File: src/rtl/fp_widen_unpacker.sv
// fp_widen_unpacker: unpacks 64-bit words holding 4 halves, 2 singles or
// 1 double (element 0 in the LSBs) and emits one IEEE-754 double per
// output handshake through an elastic pipeline.
// Ports:
//   clk, rst                      clock, synchronous active-high reset
//   mode[1:0]                     0 half, 1 single, 2/3 double (sampled on accept)
//   in_valid/in_ready/in_data     input word handshake and payload
//   in_cnt[2:0], in_last          valid element count (0 = full), frame end
//   out_valid/out_ready/out_data  converted element handshake and payload
//   out_idx, out_last             element index in its word, frame-last marker
//   out_nan, out_inf              classification of out_data
//   conv_count                    output handshakes since reset (wraps)
module fp_widen_unpacker #(
  parameter int unsigned PIPE_DEPTH = 2,
  parameter int unsigned CNT_W      = 32
) (
  input  logic             clk,
  input  logic             rst,
  input  logic [1:0]       mode,
  input  logic             in_valid,
  output logic             in_ready,
  input  logic [63:0]      in_data,
  input  logic [2:0]       in_cnt,
  input  logic             in_last,
  output logic             out_valid,
  input  logic             out_ready,
  output logic [63:0]      out_data,
  output logic [1:0]       out_idx,
  output logic             out_last,
  output logic             out_nan,
  output logic             out_inf,
  output logic [CNT_W-1:0] conv_count
);

  localparam int unsigned DEPTH = PIPE_DEPTH;

  typedef struct packed {
    logic [63:0] data;
    logic [1:0]  idx;
    logic        last;
  } elem_t;

  // Half -> double, exact for every encoding.
  function automatic logic [63:0] half_to_double(input logic [15:0] h);
    logic        s;
    logic [4:0]  e;
    logic [9:0]  m;
    logic [3:0]  p;
    logic [61:0] sh;
    logic [63:0] r;
    s  = h[15];
    e  = h[14:10];
    m  = h[9:0];
    p  = 4'd0;
    for (int i = 0; i < 10; i++) begin
      if (m[i]) p = 4'(i);
    end
    // Shifting by the leading-one position drops the hidden bit out of the
    // 52-bit window and left-aligns the remaining fraction bits.
    sh = {m, 52'b0} >> p;
    if (e == 5'd0 && m == 10'd0)      r = {s, 63'b0};
    else if (e == 5'd0)               r = {s, 11'd999 + 11'(p), sh[51:0]};
    else if (e == 5'd31 && m == '0)   r = {s, 11'h7FF, 52'b0};
    else if (e == 5'd31)              r = {s, 11'h7FF, 1'b1, m[8:0], 42'b0};
    else                              r = {s, 11'(e) + 11'd1008, m, 42'b0};
    return r;
  endfunction

  // Single -> double, exact for every encoding.
  function automatic logic [63:0] single_to_double(input logic [31:0] f);
    logic        s;
    logic [7:0]  e;
    logic [22:0] m;
    logic [4:0]  p;
    logic [74:0] sh;
    logic [63:0] r;
    s  = f[31];
    e  = f[30:23];
    m  = f[22:0];
    p  = 5'd0;
    for (int i = 0; i < 23; i++) begin
      if (m[i]) p = 5'(i);
    end
    sh = {m, 52'b0} >> p;
    if (e == 8'd0 && m == 23'd0)      r = {s, 63'b0};
    else if (e == 8'd0)               r = {s, 11'd874 + 11'(p), sh[51:0]};
    else if (e == 8'd255 && m == '0)  r = {s, 11'h7FF, 52'b0};
    else if (e == 8'd255)             r = {s, 11'h7FF, 1'b1, m[21:0], 29'b0};
    else                              r = {s, 11'(e) + 11'd896, m, 29'b0};
    return r;
  endfunction

  logic             hold_valid;
  logic [63:0]      hold_data;
  logic [1:0]       hold_fmt;
  logic [2:0]       hold_n;
  logic             hold_last;
  logic [1:0]       hold_idx;

  logic [DEPTH-1:0] stage_valid;
  elem_t            stage_elem [DEPTH];
  logic [DEPTH-1:0] stage_rdy;

  logic             out_rdy;
  logic             issue;
  logic             final_elem;
  logic             final_issue;
  logic             accept;
  logic [2:0]       elem_per_word;
  logic [2:0]       in_n;
  logic [63:0]      half_word;
  logic [63:0]      single_word;
  elem_t            issue_elem;
  logic [63:0]      tail_data;

  // Backpressure chain: a stage accepts when empty or when it is draining.
  always_comb begin
    stage_rdy = '0;
    out_rdy   = !out_valid || out_ready;
    stage_rdy[DEPTH-1] = !stage_valid[DEPTH-1] || out_rdy;
    for (int i = int'(DEPTH) - 2; i >= 0; i--) begin
      stage_rdy[i] = !stage_valid[i] || stage_rdy[i+1];
    end
  end

  // Issue control; in_ready opens on the final issue so words stream gaplessly.
  always_comb begin
    issue       = hold_valid && stage_rdy[0];
    final_elem  = (3'(hold_idx) + 3'd1) == hold_n;
    final_issue = issue && final_elem;
    in_ready    = !rst && (!hold_valid || final_issue);
    accept      = in_valid && in_ready;
  end

  // Element count of an incoming word.
  always_comb begin
    case (mode)
      2'd0:    elem_per_word = 3'd4;
      2'd1:    elem_per_word = 3'd2;
      default: elem_per_word = 3'd1;
    endcase
    if (in_cnt == 3'd0 || in_cnt > elem_per_word) in_n = elem_per_word;
    else                                          in_n = in_cnt;
  end

  // Select and convert the element at hold_idx.
  always_comb begin
    half_word   = hold_data >> (6'(hold_idx) << 4);
    single_word = hold_data >> (6'(hold_idx[0]) << 5);
    issue_elem  = '0;
    case (hold_fmt)
      2'd0:    issue_elem.data = half_to_double(half_word[15:0]);
      2'd1:    issue_elem.data = single_to_double(single_word[31:0]);
      default: issue_elem.data = hold_data;
    endcase
    issue_elem.idx  = hold_idx;
    issue_elem.last = hold_last && final_elem;
    tail_data       = stage_elem[DEPTH-1].data;
  end

  // Holding register, pipeline stages, output register and counter.
  always_ff @(posedge clk) begin
    if (rst) begin
      hold_valid  <= 1'b0;
      hold_data   <= '0;
      hold_fmt    <= '0;
      hold_n      <= '0;
      hold_last   <= 1'b0;
      hold_idx    <= '0;
      stage_valid <= '0;
      for (int i = 0; i < int'(DEPTH); i++) stage_elem[i] <= '0;
      out_valid   <= 1'b0;
      out_data    <= '0;
      out_idx     <= '0;
      out_last    <= 1'b0;
      out_nan     <= 1'b0;
      out_inf     <= 1'b0;
      conv_count  <= '0;
    end else begin
      if (accept) begin
        hold_valid <= 1'b1;
        hold_data  <= in_data;
        hold_fmt   <= (mode == 2'd3) ? 2'd2 : mode;
        hold_n     <= in_n;
        hold_last  <= in_last;
        hold_idx   <= '0;
      end else if (final_issue) begin
        hold_valid <= 1'b0;
      end else if (issue) begin
        hold_idx   <= hold_idx + 2'd1;
      end

      if (stage_rdy[0]) begin
        stage_valid[0] <= issue;
        if (issue) stage_elem[0] <= issue_elem;
      end
      for (int i = 1; i < int'(DEPTH); i++) begin
        if (stage_rdy[i]) begin
          stage_valid[i] <= stage_valid[i-1];
          if (stage_valid[i-1]) stage_elem[i] <= stage_elem[i-1];
        end
      end

      if (out_rdy) begin
        out_valid <= stage_valid[DEPTH-1];
        if (stage_valid[DEPTH-1]) begin
          out_data <= tail_data;
          out_idx  <= stage_elem[DEPTH-1].idx;
          out_last <= stage_elem[DEPTH-1].last;
          out_nan  <= (&tail_data[62:52]) && (|tail_data[51:0]);
          out_inf  <= (&tail_data[62:52]) && !(|tail_data[51:0]);
        end
      end

      if (out_valid && out_ready) conv_count <= conv_count + CNT_W'(1);
    end
  end

endmodule

File: config.mk
export PLATFORM = ihp-sg13g2
export DESIGN_NAME = fp_widen_unpacker
export DESIGN_NICKNAME = d
export VERILOG_FILES = /design/src/rtl/fp_widen_unpacker.sv
export SDC_FILE = /design/constraint.sdc
export NUM_CORES = 1
export LEC_CHECK = 0
export BUFFER_PORTS_ARGS = -buffer_cell sg13g2_buf_1
export CAP_MARGIN = 5
export CORE_ASPECT_RATIO = 1.2
export CORE_MARGIN = 30
export CORE_UTILIZATION = 30
export DETAILED_ROUTE_END_ITERATION = 16
export PLACE_DENSITY = 0.56
export SKIP_LAST_GASP = 1
export SLEW_MARGIN = 20
export SYNTH_ARGS = -nofsm -noshare
export SYNTH_HDL_FRONTEND = slang
export SYNTH_SLANG_ARGS = --single-unit
File: constraint.sdc
create_clock -name clk -period 5.65 [get_ports clk]
set_input_delay 1.13 -clock clk [delete_from_list [all_inputs] [get_ports clk]]
set_output_delay 1.13 -clock clk [all_outputs]
set_load 0.1 [all_outputs]
File: ihp-sg13g2_excerpts/config.mk
# From ihp-sg13g2/config.mk (excerpt)
# A value set with ?= is a default, which the design's own settings replace.
export DONT_USE_CELLS += \
sg13g2_lgcp_1 \
sg13g2_sighold \
sg13g2_slgcp_1 \
sg13g2_dfrbp_2
export MIN_ROUTING_LAYER    ?= Metal2
export MAX_ROUTING_LAYER    ?= Metal5
File: ihp-sg13g2_excerpts/tech.lef
# From ihp-sg13g2/lef/sg13g2_tech.lef (excerpt)
LAYER Metal2
  TYPE ROUTING ;
  DIRECTION VERTICAL ;
  PITCH 0.48 ;
  WIDTH 0.20 ;
END Metal2
LAYER Metal3
  TYPE ROUTING ;
  DIRECTION HORIZONTAL ;
  PITCH 0.42 ;
  WIDTH 0.20 ;
END Metal3
LAYER Metal4
  TYPE ROUTING ;
  DIRECTION VERTICAL ;
  PITCH 0.48 ;
  WIDTH 0.20 ;
END Metal4
LAYER Metal5
  TYPE ROUTING ;
  DIRECTION HORIZONTAL ;
  PITCH 0.42 ;
  WIDTH 0.20 ;
END Metal5
# From ihp-sg13g2/lef/sg13g2_stdcell.lef (excerpt)
SITE CoreSite
  CLASS CORE ;
  SIZE 0.48 BY 3.78 ;
END CoreSite
File: ihp-sg13g2_excerpts/setRC.tcl
# From ihp-sg13g2/setRC.tcl (excerpt)
# kohm/um and pF/um, for estimates until the routed wires are extracted.
set_layer_rc -layer Metal2 -resistance 2.53519E-03 -capacitance 1.69121E-04
set_layer_rc -layer Metal3 -resistance 1.54329E-03 -capacitance 1.82832E-04
set_layer_rc -layer Metal4 -resistance 6.31424E-04 -capacitance 1.66454E-04
set_layer_rc -layer Metal5 -resistance 6.84051E-04 -capacitance 8.57431E-05
set_wire_rc -signal -resistance 2.07259E-03 -capacitance 1.73072E-04
set_wire_rc -clock -resistance 2.48603E-03 -capacitance 1.44812E-04
File: ihp-sg13g2_excerpts/cells.lib
/* Excerpt of the cell library that the flow read, with its values unchanged. Cells: for some kinds
   of gate, the type with the most instances after synthesis (run 1). It also covers part of the
   worst setup path after layout (run 1). Delay tables are given for some arcs of that path, cut to
   the rows and columns near its slews and loads. Of an arc's conditions, only those that set its
   delay on the path are kept. The other tables are samples, cut to their first index points. Other
   cells, attributes and tables are omitted. */
/* ihp-sg13g2/lib/sg13g2_stdcell_typ_1p20V_25C.lib */
library (sg13g2_stdcell_typ_1p20V_25C) {
  delay_model : table_lookup;
  capacitive_load_unit (1,pf);
  leakage_power_unit : "1pW";
  time_unit : "1ns";
  voltage_unit : "1V";
  nom_temperature : 25;
  nom_voltage : 1.2;
  operating_conditions (sg13g2_stdcell_typ_1p20V_25C) {
    process : 1;
    temperature : 25;
    voltage : 1.2;
  }
  power_lut_template (POWER_7x7ds1) {
    variable_1 : input_transition_time;
    variable_2 : total_output_net_capacitance;
  }
  lu_table_template (TIMING_DELAY_7x7ds1) {
    variable_1 : input_net_transition;
    variable_2 : total_output_net_capacitance;
  }
  power_lut_template (passive_POWER_7x1ds1) {
    variable_1 : input_transition_time;
  }
  cell (sg13g2_a221oi_1) {
    area : 14.5152;
    pin (Y) {
      direction : "output";
      function : "!((A1*A2)+(B1*B2)+C1)";
      timing () {
        related_pin : "A2";
        timing_sense : negative_unate;
        timing_type : combinational;
        when : "(A1 * B1 * !B2 * !C1)";
        cell_rise (TIMING_DELAY_7x7ds1) {
          index_1 ("0.0186, 0.0966");
          index_2 ("0.001, 0.0234, 0.039");
          values ( \
            "0.118621, 0.318279, 0.455509", \
            "0.148888, 0.349803, 0.48724" \
          );
        }
      }
    }
    pin (A1) {
      direction : "input";
      capacitance : 0.00296655;
    }
    pin (A2) {
      direction : "input";
      capacitance : 0.00300247;
    }
    pin (B1) {
      direction : "input";
      capacitance : 0.00292453;
    }
    pin (B2) {
      direction : "input";
      capacitance : 0.00302059;
    }
    pin (C1) {
      direction : "input";
      capacitance : 0.0028559;
    }
  }
  cell (sg13g2_buf_1) {
    area : 7.2576;
    cell_leakage_power : 110.317;
    pin (X) {
      direction : "output";
      function : "A";
    }
    pin (A) {
      direction : "input";
      capacitance : 0.00226339;
    }
  }
  cell (sg13g2_dfrbpq_1) {
    area : 48.9888;
    cell_leakage_power : 510.516;
    pin (Q) {
      direction : "output";
      function : "IQ";
      timing () {
        related_pin : "CLK";
        timing_sense : non_unate;
        timing_type : rising_edge;
        cell_rise (TIMING_DELAY_7x7ds1) {
          index_1 ("0.0186, 0.0966, 0.174");
          index_2 ("0.0234, 0.039, 0.0648");
          values ( \
            "0.221556, 0.264872, 0.336742", \
            "0.259702, 0.303134, 0.374646", \
            "0.28525, 0.328671, 0.400172" \
          );
        }
      }
    }
    pin (CLK) {
      direction : "input";
      capacitance : 0.00276968;
      internal_power () {
        rise_power (passive_POWER_7x1ds1) {
          index_1 ("0.0186, 0.0966, 0.174");
          values ( \
            "0.0110468, 0.0106605, 0.0106869" \
          );
        }
      }
    }
    pin (D) {
      direction : "input";
      capacitance : 0.00141962;
    }
    pin (RESET_B) {
      direction : "input";
      capacitance : 0.00508666;
    }
    ff (IQ,IQN) {
      clear : "RESET_B'";
      clocked_on : "CLK";
      next_state : "D";
    }
  }
  cell (sg13g2_nand2_1) {
    area : 7.2576;
    cell_leakage_power : 81.2456;
    pin (Y) {
      direction : "output";
      function : "!(A*B)";
      internal_power () {
        related_pin : "B";
        rise_power (POWER_7x7ds1) {
          index_1 ("0.0186, 0.0966, 0.174");
          index_2 ("0.001, 0.0234");
          values ( \
            "0.00191815, 0.00206323", \
            "0.00176814, 0.00192937", \
            "0.00188254, 0.00186873" \
          );
        }
      }
    }
    pin (A) {
      direction : "input";
      capacitance : 0.00288593;
    }
    pin (B) {
      direction : "input";
      capacitance : 0.00297812;
    }
  }
  cell (sg13g2_nand2b_1) {
    area : 9.072;
    pin (Y) {
      direction : "output";
      function : "!(!A_N*B)";
      timing () {
        related_pin : "B";
        timing_sense : negative_unate;
        timing_type : combinational;
        cell_fall (TIMING_DELAY_7x7ds1) {
          index_1 ("0.0966, 0.174");
          index_2 ("0.001, 0.0234");
          values ( \
            "0.0611691, 0.167966", \
            "0.0754259, 0.198831" \
          );
        }
      }
    }
    pin (A_N) {
      direction : "input";
      capacitance : 0.00224218;
    }
    pin (B) {
      direction : "input";
      capacitance : 0.00302537;
    }
  }
  cell (sg13g2_or2_1) {
    area : 9.072;
    pin (X) {
      direction : "output";
      function : "(A+B)";
      timing () {
        related_pin : "B";
        timing_sense : positive_unate;
        timing_type : combinational;
        cell_fall (TIMING_DELAY_7x7ds1) {
          index_1 ("0.0186, 0.0966");
          index_2 ("0.001, 0.0234, 0.039");
          values ( \
            "0.0860163, 0.150795, 0.186651", \
            "0.117977, 0.183621, 0.219802" \
          );
        }
      }
    }
    pin (A) {
      direction : "input";
      capacitance : 0.00246875;
    }
    pin (B) {
      direction : "input";
      capacitance : 0.00229712;
    }
  }
}
Cells and area after synthesis (run 1), for the excerpt's cell types
cells by type
  library cell                   number  area of all instances (um^2)
  nand2_1                        336     2,438.6
  dfrbpq_1                       311     15,235.5
  buf_1                          193     1,400.7
  a221oi_1                       31      450.0
  nand2b_1                       19      172.4
  or2_1                          12      108.9
  types not in the excerpt (28)  1,098   11,500.4
  total                          2,000   31,306.4

Slew, load and delay along the final worst setup path (run 1)
With extracted wires. A load is pins plus wire; the timer also models wire resistance, so a delay can differ from the table's value at that load.

start of the path
  kind = register to register
  clock arrival at the launching flip-flop = 0.2812 ns

arc by arc
  library cell  timing arc  edges         wire delay to the input (ns)  input slew (ns)  load (pF)  arc delay (ns)  arrival at the output (ns)
  dfrbpq_1      CLK to Q    rise to rise  0.0000                        0.0246           0.0515     0.3018          0.5830
  buf_1         A to X      rise to rise  0.0018                        0.2131           0.0410     0.2275          0.8123
  buf_1         A to X      rise to rise  0.0009                        0.1727           0.0337     0.1991          1.0123
  buf_1         A to X      rise to rise  0.0002                        0.1435           0.0318     0.1856          1.1980
  nand2b_1      B to Y      rise to fall  0.0002                        0.1355           0.0081     0.1046          1.3029
  or2_1         B to X      fall to fall  0.0001                        0.0696           0.0122     0.1395          1.4424
  a221oi_1      A1 to Y     fall to rise  0.0001                        0.0554           0.0041     0.1481          1.5906
  o21ai_1       B1 to Y     rise to fall  0.0000                        0.1206           0.0100     0.1030          1.6936
  a22oi_1       B1 to Y     fall to rise  0.0002                        0.0872           0.0085     0.1297          1.8235
  buf_1         A to X      rise to rise  0.0001                        0.1136           0.0492     0.2255          2.0492
  buf_1         A to X      rise to rise  0.0006                        0.2049           0.0479     0.2448          2.2946
  buf_1         A to X      rise to rise  0.0014                        0.2005           0.0557     0.2659          2.5619
  buf_1         A to X      rise to rise  0.0003                        0.2314           0.0266     0.1914          2.7536
  mux2_1        S to X      rise to rise  0.0001                        0.1154           0.0091     0.1444          2.8981
  a221oi_1      B1 to Y     rise to fall  0.0000                        0.0553           0.0045     0.0760          2.9741
  or3_1         B to X      fall to fall  0.0000                        0.0940           0.0042     0.1659          3.1401
  a221oi_1      A2 to Y     fall to rise  0.0000                        0.0379           0.0141     0.2432          3.3834
  a21o_1        B1 to X     rise to rise  0.0004                        0.2377           0.0028     0.1262          3.5099

at the end point
  arrival = 3.5099 ns
  required time = 5.8149 ns
  path slack = 2.3050 ns

==> flow_summary.ini, run 1 <==
[status]
status = complete, no violations

[detailed_routing]
drt_iter0_drc = 1021
drt_wl_total_mm = 78.7
ant_nets = 0
dr.pass1.iters = 5
vias = 15021
drc = 0
avgViaCountPerCell = 6.11
wire_per_inst_um = 32.0

[clocking]
cts_inserted_buffers = 48
ctsRootBufferMaster = buf_16
postCtsSetupRepairBufs = 0
cts_resized = 0
clockBufferDepth = 3
htreeDepth = 3
cts_tree = built
ctsHoldBuffers = 0
clk_pin_slew_ns = 0.02
cts_sinks = 311
insertion_delay_ns = 0.28

[die]
coreArea_um2 = 103000
nWellTaps = 0
die_w_um = 355
pin_count = 177
die_y_um = 414
die-area_um2 = 147000
rows = 93
start_util = 0.303

[job]
cap_violations = 0

[setup_path]
crit_end = stage_elem[0][54]
start_kind = flop
reg2reg_slack_ns = 2.31
crit_family = buffers and inverters
end_kind = flop
crit_arrival_ns = 3.51
reg2reg_from = hold_idx[0]
worstPathRequired_ns = 5.81
cp_common_cell = buf_1
max_stage_delay_ns = 0.30
path_max_fanout = 8
path_depth = 17
crit_buf_inv = 7
timing.rr.end = stage_elem[0][54]
r2r_cells = 17
cp-startpoint = hold_idx[0]
path_cells = buf_1 -> buf_1 -> buf_1 -> nand2b_1 -> or2_1 -> a221oi_1 -> o21ai_1 -> a22oi_1 -> buf_1 -> buf_1 -> buf_1 -> buf_1 -> mux2_1 -> a221oi_1 -> or3_1 -> a221oi_1 -> a21o_1
crit_type = flop to flop
critical-path-slowest-cell = dfrbpq_1

[placed_design]
dpl.cell_count = 2408
place.gp.congestion = 0.517
dpl.hpwl_mm = 64.7
portBuffers = 176

[power]
share_comb_of_total_power = 0.143
power_density_nw_per_um2 = 163
switching_share = 0.207
finalPower_mw = 5.90
leakagePower_nw = 4320
power_frac_clock = 0.325
internal_power_mw = 4.68
switching_power_mw = 1.22
peakVddDrop_mv = 3.24
seq_power_share = 0.531

[sta]
whs_ns = 0.291
rsz0062_at_grt = no
drv_fanout = 0
final_hold_viol_count = 0
fin_crit_ns = 3.34
worstMarginPinSlew_ns = 0.535
period_share = 0.592
skew_ns = 0.00970
fin_tns_setup_ns = 0
max_freq_mhz = 299
slew_viol_final = 0
finalSetupViolCount = 0
relSlewSlack = 0.786

[global_route]
grt_max_degree = 9
grt_first_pass_wirelength_mm = 115
antenna_found_initial = 0
grt_pass1_vias = 15171
grt_usage = 0.0685
overflow = 0

[final_layout]
final_util = 0.351
n_fill_cell = 6772
multi_input_area_um2 = 13400
drive_gt1_frac = 0.0220
nets = 2532
diodes = 0
finalNonFillerCells = 2458
area_growth_syn_to_layout_pct = 15.9
register_area_um2 = 15200

[logic_synthesis]
synthCells = 2000
ys_top_cells_by_area = dfrbpq_1, nand2_1, buf_1
yosysMostFrequentCell = nand2_1
yosys-top-cells-count = nand2_1, dfrbpq_1, buf_1
ys_ff_latch = 311
synthDistinctLibCells = 34
synth_top_area_cell = dfrbpq_1
netlist_area_um2 = 31300
avgSynthCellArea_um2 = 15.7
synth-main-ff-cell = dfrbpq_1
synth.top_cell.area_share = 0.487
yosys_warnings = 1
ys_seq_area_frac = 0.487

[worst_hold_path]
hp-class = flop to flop
==> power by group through the flow <==
| stage | clock, mW | combinational (mW) | sequential (mW) |
|---|---|---|---|
| after floorplan | 0 | 0.688 | 3.10 |
| after global routing | 2.03 | 0.915 | 3.14 |
| after detailed placement | 0 | 0.823 | 3.16 |
| after global placement | 0 | 0.818 | 3.16 |
| final | 1.92 | 0.846 | 3.14 |
| after CTS | 1.95 | 0.826 | 3.13 |
==> layout make-up <==
class / count / area share
Clock buffer: 49 / 0.0612
Clock inverter: 1 / 0.000150
Inverter: 128 / 0.0192
Multi-Input combinational cell: 1312 / 0.368
Sequential cell: 311 / 0.420
Tie cell: 311 / 0.0622
Timing Repair Buffer: 346 / 0.0692
==> worst min-delay path by stage <==
stage / start / cells after the start / to
5_1_grt: out_data[6] / 2 / out_data[6]
3_5_place_dp: out_data[19] / 2 / out_data[19]
3_3_place_gp: out_data[13] / 2 / out_data[13]
6_report: out_data[19] / 2 / out_data[19]
4_1_cts: stage_elem[0][46] / 2 / stage_elem[0][113]
2_1_floorplan: hold_last / 2 / hold_last
==> tightest hold or removal path, cell delays in order (launching register included) <==
cell and delay (ns):
dfrbpq_1 0.17, nand2_1 0.03, a21oi_1 0.05
==> flip-flops by register name, indices dropped and copies added, names as in the netlist, 2 cells and up <==
name,count
stage_elem,134
hold_data,64
out_data,64
conv_count,32
hold_n,3
hold_fmt,2
hold_idx,2
out_idx,2
stage_valid,2
==> cells by family after synthesis <==
family          synth area share
compound gates             0.158
xor+xnor                  0.0172
buf+inv                   0.0865
flops                      0.487
mux                       0.0683
other cells             0.000232
simple gates               0.183
==> cell usage in the layout (no fill, tap or decap) <==
| cell | synthesis | final |
|---|---|---|
| and3_1 | 5 | 5 |
| or2_1 | 12 | 12 |
| nor2_1 | 128 | 128 |
| nor3_1 | 42 | 42 |
| and4_1 | 7 | 7 |
| or4_1 | 2 | 2 |
| nor2_2 | 1 | 1 |
| mux2_1 | 59 | 59 |
| nand3_1 | 28 | 28 |
| a21o_1 | 37 | 37 |
| dfrbpq_1 | 311 | 311 |
| nand3b_1 | 6 | 6 |
| nor4_2 | 2 | 2 |
| nor2b_1 | 31 | 31 |
| a21oi_1 | 154 | 154 |
| tiehi | 1 | 311 |
| nand2b_1 | 19 | 19 |
| and2_1 | 28 | 28 |
| inv_1 | 128 | 129 |
| buf_16 | 0 | 49 |
| a221oi_1 | 31 | 31 |
| buf_1 | 193 | 345 |
| nand2_1 | 336 | 336 |
| mux4_1 | 28 | 28 |
| and3_2 | 1 | 1 |
| xnor2_1 | 21 | 21 |
| buf_2 | 41 | 1 |
| xor2_1 | 16 | 16 |
| o21ai_1 | 142 | 142 |
| nor4_1 | 27 | 27 |
| or3_1 | 4 | 4 |
| a22oi_1 | 125 | 125 |
| nand4_1 | 20 | 20 |
==> routing by layer <==
metal	vias up	global-route usage	routed length [um]
Metal1	7663	-	-
Metal2	6868	0.162	38400
Metal3	480	0.112	35700
Metal4	10	0.00563	4580
Metal5	-	0	59
==> through the flow <==
step                      cell area (um^2)  setup slack (ns)
after floorplan                      33600              2.41
after global routing                 36300              2.13
final                                36300              2.31
after global placement               34100              2.20
after CTS                            36300              2.29
after detailed placement             34100              2.18
No activity file was read; power rests on OpenSTA's default activity.
==> run 2: changes to the inputs <==
--- a/config.mk
+++ b/config.mk
@@ -5,13 +5,14 @@
 export SDC_FILE = /design/constraint.sdc
 export NUM_CORES = 1
 export LEC_CHECK = 0
+export ABC_AREA = 1
 export BUFFER_PORTS_ARGS = -buffer_cell sg13g2_buf_1
 export CAP_MARGIN = 5
 export CORE_ASPECT_RATIO = 1.2
 export CORE_MARGIN = 30
 export CORE_UTILIZATION = 30
 export DETAILED_ROUTE_END_ITERATION = 16
-export PLACE_DENSITY = 0.56
+export PLACE_DENSITY = 0.57
 export SKIP_LAST_GASP = 1
 export SLEW_MARGIN = 20
 export SYNTH_ARGS = -nofsm -noshare
==> constraint.sdc (replaced) <==
create_clock -name clk -period 3.4 [get_ports clk]
set_input_delay 0.68 -clock clk [delete_from_list [all_inputs] [get_ports clk]]
set_output_delay 0.68 -clock clk [all_outputs]
set_load 0.1 [all_outputs]
==> run 2 against run 1 <==
Compared with the run above:
- clock skew rose by 0.011 ns
- power rose by 63%
- area after synthesis fell by 5.9%
- register-to-register slack got worse by 1.9 ns
- non-clock buffer count fell by 6
- utilization rose by 1.3 points
- global-route usage fell by 0.12 points
- synthesized cell count rose by 5.4%
- fmax rose by 10%
- count of clock-buffer cells in the layout did not move
- largest cell class unchanged
- largest power group unchanged
- highest routed layer unchanged
==> flow_summary.ini, run 2 <==
[sta]
max_freq_mhz = 329
rsz0062_at_grt = no
final_hold_viol_count = 0
period_share = 0.894
fin_ws_ns = 0.361
fin_tns_setup_ns = 0
skew_ns = 0.0207
worstMarginPinSlew_ns = 0.461
relSlewSlack = 0.816
slew_viol_final = 0
finalSetupViolCount = 0
fin_crit_ns = 3.04
drv_fanout = 0

[worst_hold_path]
hp-class = flop to flop
min-delay-start = stage_elem[0][5]

[clocking]
cts_sinks = 311
postCtsSetupRepairBufs = 0
cts_inserted_buffers = 48
clk_pin_slew_ns = 0.02
insertion_delay_ns = 0.29
cts_tree = built
ctsRootBufferMaster = buf_16
clockBufferDepth = 3
htreeDepth = 3

[global_route]
grt_pass1_vias = 15179
antenna_found_initial = 0
grt_usage = 0.0674
grt_max_degree = 9
grt_first_pass_wirelength_mm = 109
overflow = 0

[final_layout]
finalNonFillerCells = 2671
stdcell_area_um2 = 35400
nets = 2745
area_growth_syn_to_layout_pct = 20.2
top_register = stage_elem
final_cell_mix = nand2_1, buf_1, o21ai_1, dfrbpq_1, tiehi
final_common_cell = nand2_1
largest_reg_flops = 134
diodes = 0
top_regs = stage_elem (134), hold_data (64), out_data (64)
drive_gt1_frac = 0.0322

[logic_synthesis]
synth-main-ff-cell = dfrbpq_1
yosysMostFrequentCell = nand2_1
ys_ff_latch = 311
synthCells = 2107
synth.top_cell.area_share = 0.517
synthDistinctLibCells = 28
yosys_warnings = 1
yosys-top-cells-count = nand2_1, o21ai_1, dfrbpq_1
ys_top_cells_by_area = dfrbpq_1, nand2_1, o21ai_1
ys_seq_area_frac = 0.517
netlist_area_um2 = 29500
synth_top_area_cell = dfrbpq_1
avgSynthCellArea_um2 = 14.0

[die]
coreArea_um2 = 97200
die_y_um = 403
die_w_um = 346
rows = 90
pin_count = 177
start_util = 0.303
nWellTaps = 0
die-area_um2 = 140000

[power]
power_density_nw_per_um2 = 273
peakVddDrop_mv = 6.72
leakagePower_nw = 3980
finalPower_mw = 9.64

[detailed_routing]
drt_iter0_drc = 826
vias = 14748
avgViaCountPerCell = 5.52
drt_wl_total_mm = 73.4
dr.pass1.iters = 5
wire_per_inst_um = 27.5
drc = 0
ant_nets = 0

[setup_path]
crit_type = flop to flop
crit_buf_inv = 3
start_kind = flop
max_stage_delay_ns = 0.20
reg2reg_slack_ns = 0.36
path_max_fanout = 8
crit_family = simple AND/OR/NAND/NOR gates
end_kind = flop
critical-path-slowest-cell = dfrbpq_1
cp_common_cell = nand2_1
crit_arrival_ns = 3.21
reg2reg_from = hold_idx[0]
worstPathRequired_ns = 3.57
cp-startpoint = hold_idx[0]

[status]
status = complete, no violations

[placed_design]
portBuffers = 176
dpl.cell_count = 2621
dpl.hpwl_mm = 61.7
dpl_cell_area_um2 = 33200
pre_cts_ws_ns = 0.148
place.gp.congestion = 0.555

[job]
cap_violations = 0
## run 2: what timing repair did
action | 4_1_cts | 5_1_grt
hold buffers | 0 | 0
endpoints found under the setup margin | 0 | 1
resized for setup | 0 | 1
## run 2: cell families after synthesis
family / synth area share
simple gates: 0.232
compound gates: 0.159
buf+inv: 0.0876
flops: 0.517
xor+xnor: 0.00345
mux: 0.000616
other cells: 0.000246
## run 2: path summary, 6_finish.rpt
kind,endpoint,cells after the start
worst max-delay path,stage_elem[0][49],35
worst min-delay path,stage_elem[0][72],2
worst max register to register,stage_elem[0][49],35
worst min register to register,stage_elem[0][72],2
## run 2: per-layer routing
metal   share of wire  vias to the layer above  global-route usage  wire length (um)
Metal1              -                     7845                   -                 -
Metal2           0.48                     6475               0.157             35500
Metal3           0.45                      422               0.110             33400
Metal4          0.058                        6             0.00661              4260
Metal5         0.0041                        -            0.000992               298
## run 2: power by group
part	switching (mW)	internal [mW]
combinational	0.927	0.360
sequential	0.0724	5.11
clock	1.08	2.10
## run 2: worst register-to-register path, delay by kind of cell (launching register included)
kind / cells / stage delay (ns)
flip-flops: 1 / 0.20
buffers and inverters: 3 / 0.48
AND/OR/NAND/NOR: 32 / 2.25
## run 2: cell type report
| cell class | instances | area (um^2) |
|---|---|---|
| inverters | 287 | 1560 |
| fillers | 6406 | 61800 |
| tie cells | 311 | 2260 |
| clock buffers | 49 | 2220 |
| clock inverters | 1 | 5.44 |
| repair buffers | 340 | 2480 |
| multi-input cells | 1372 | 11600 |
| flip-flops and latches | 311 | 15200 |
## run 2: per-stage QoR
step | hold WS (ns) | utilization
5_1_grt | 0.295 | 0.364
2_1_floorplan | 0.268 | -
4_1_cts | 0.282 | 0.364
6_report | 0.283 | 0.364
3_3_place_gp | 0.276 | 0.341
3_5_place_dp | 0.276 | 0.341
==> run 3: changes to the inputs <==
--- a/config.mk
+++ b/config.mk
@@ -10,9 +10,9 @@
 export CAP_MARGIN = 5
 export CORE_ASPECT_RATIO = 1.2
 export CORE_MARGIN = 30
-export CORE_UTILIZATION = 30
+export CORE_UTILIZATION = 31
 export DETAILED_ROUTE_END_ITERATION = 16
-export PLACE_DENSITY = 0.57
+export PLACE_DENSITY = 0.58
 export SKIP_LAST_GASP = 1
 export SLEW_MARGIN = 20
 export SYNTH_ARGS = -nofsm -noshare
==> run 3 against run 2 <==
Compared with the run above:
- die area fell by 2.7%
- clock power about the same
- utilization rose by 1.1 points
- routed wire length down 0.91%
- setup slack better by 0.018 ns
- count of clock-buffer cells in the layout is the same
- non-clock buffer count is 2 higher
- largest power group unchanged
==> flow_summary.ini, run 3 (same netlist as run 2, synthesis figures left out) <==
[clocking]
clockBufferDepth = 3
cts_tree = built
ctsHoldBuffers = 0
insertion_delay_ns = 0.29
postCtsSetupRepairBufs = 0
cts_inserted_buffers = 48
htreeDepth = 3
clk_pin_slew_ns = 0.03
ctsRootBufferMaster = buf_16
cts_resized = 0
cts_sinks = 311

[final_layout]
final_common_cell = nand2_1
top_register = stage_elem
diodes = 0
top_regs = stage_elem (134), hold_data (64), out_data (64)
finalNonFillerCells = 2673
largest_reg_flops = 134
drive_gt1_frac = 0.0329
final_cell_mix = nand2_1, buf_1, o21ai_1, dfrbpq_1, tiehi
nets = 2747
area_growth_syn_to_layout_pct = 20.3
stdcell_area_um2 = 35400

[power]
peakVddDrop_mv = 3.74
leakagePower_nw = 3800
finalPower_mw = 9.64
power_density_nw_per_um2 = 272

[setup_path]
cp_common_cell = nand2_1
path_cells = buf_1 -> buf_1 -> buf_1 -> nand2_1 -> nand3_1 -> nor2b_1 -> a21o_1 -> a21oi_1 -> o21ai_1 -> nand2_1 -> buf_1 -> o21ai_1 -> mux2_1 -> a21o_1 -> nor2b_1 -> a221oi_1 -> nand2_1 -> nand2_1 -> nand2_1
cp-startpoint = hold_idx[0]
crit_type = flop to flop
end_kind = flop
reg2reg_from = hold_idx[0]
max_stage_delay_ns = 0.24
path_max_fanout = 8
critical-path-slowest-cell = nor2b_1
crit_buf_inv = 4
worstPathRequired_ns = 3.58
crit_arrival_ns = 3.20
start_kind = flop
crit_family = simple AND/OR/NAND/NOR gates

[status]
status = complete, no violations

[sta]
finalSetupViolCount = 0
fin_crit_ns = 3.02
skew_ns = 0.0245
final_hold_viol_count = 0
relSlewSlack = 0.760
whs_ns = 0.283
worstMarginPinSlew_ns = 0.602
fin_tns_setup_ns = 0
rsz0062_at_grt = no
slew_viol_final = 0
period_share = 0.888
max_freq_mhz = 331
drv_fanout = 0

[die]
die_w_um = 341
pin_count = 177
die-area_um2 = 136000
start_util = 0.312
rows = 89
coreArea_um2 = 94500
die_y_um = 398
nWellTaps = 0

[global_route]
grt_pass1_vias = 15107
antenna_found_initial = 0
grt_usage = 0.0688
grt_first_pass_wirelength_mm = 107
grt_max_degree = 9
overflow = 0

[detailed_routing]
drc = 0
wire_per_inst_um = 27.2
avgViaCountPerCell = 5.60
dr.pass1.iters = 5
ant_nets = 0
drt_iter0_drc = 915
vias = 14964
drt_wl_total_mm = 72.8

[job]
cap_violations = 0

[worst_hold_path]
hp-class = flop to flop
min-delay-start = stage_elem[0][64]

[placed_design]
dpl_cell_area_um2 = 33200
portBuffers = 176
dpl.cell_count = 2623
dpl.hpwl_mm = 61.4
place.gp.congestion = 0.572
-- run 3: layout make-up --
type / instances / area [um^2]
Fill cell: 6219 / 59000
Clock buffer: 49 / 2220
Tie cell: 311 / 2260
Timing Repair Buffer: 342 / 2510
Multi-Input combinational cell: 1372 / 11600
Clock inverter: 1 / 5.44
Inverter: 287 / 1560
Sequential cell: 311 / 15200
-- run 3: path summary, 6_finish.rpt --
check	endpoint	slack [ns]	cells past startpoint
max	stage_elem[0][46]	0.38	19
min	stage_elem[0][131]	0.28	2
max reg2reg	stage_elem[0][46]	0.38	19
min reg2reg	stage_elem[0][131]	0.28	2
-- run 3: per-stage QoR --
| step | setup slack [ns] | utilization |
|---|---|---|
| final | 0.379 | 0.375 |
| after global routing | 0.131 | 0.375 |
| after CTS | 0.449 | 0.375 |
| after detailed placement | 0.144 | 0.351 |
| after global placement | 0.212 | 0.351 |
| after floorplan | 0.287 | - |
-- run 3: report_power, final --
group	switching [mW]	internal [mW]	total, mW
Clock	1.08	2.10	3.18
Sequential	0.0751	5.11	5.18
Combinational	0.917	0.365	1.28
-- run 3: worst register-to-register path, stage delays in order, from the launching register on --
cell      delay (ns)
dfrbpq_1        0.22
buf_1           0.19
buf_1           0.22
buf_1           0.21
nand2_1         0.14
nand3_1         0.07
nor2b_1         0.24
a21o_1          0.15
a21oi_1         0.07
o21ai_1         0.12
nand2_1         0.22
buf_1           0.19
o21ai_1         0.15
mux2_1          0.15
a21o_1          0.13
nor2b_1         0.05
a221oi_1        0.21
nand2_1         0.11
nand2_1         0.05
nand2_1         0.05
-- run 3: routing by layer --
layer / global-route usage / part of all wire / wire length, um / vias to the layer above
Metal1: - / - / - / 7855
Metal2: 0.162 / 0.49 / 35500 / 6620
Metal3: 0.112 / 0.45 / 33000 / 467
Metal4: 0.00589 / 0.058 / 4210 / 22
Metal5: 0 / 0.0011 / 82 / -
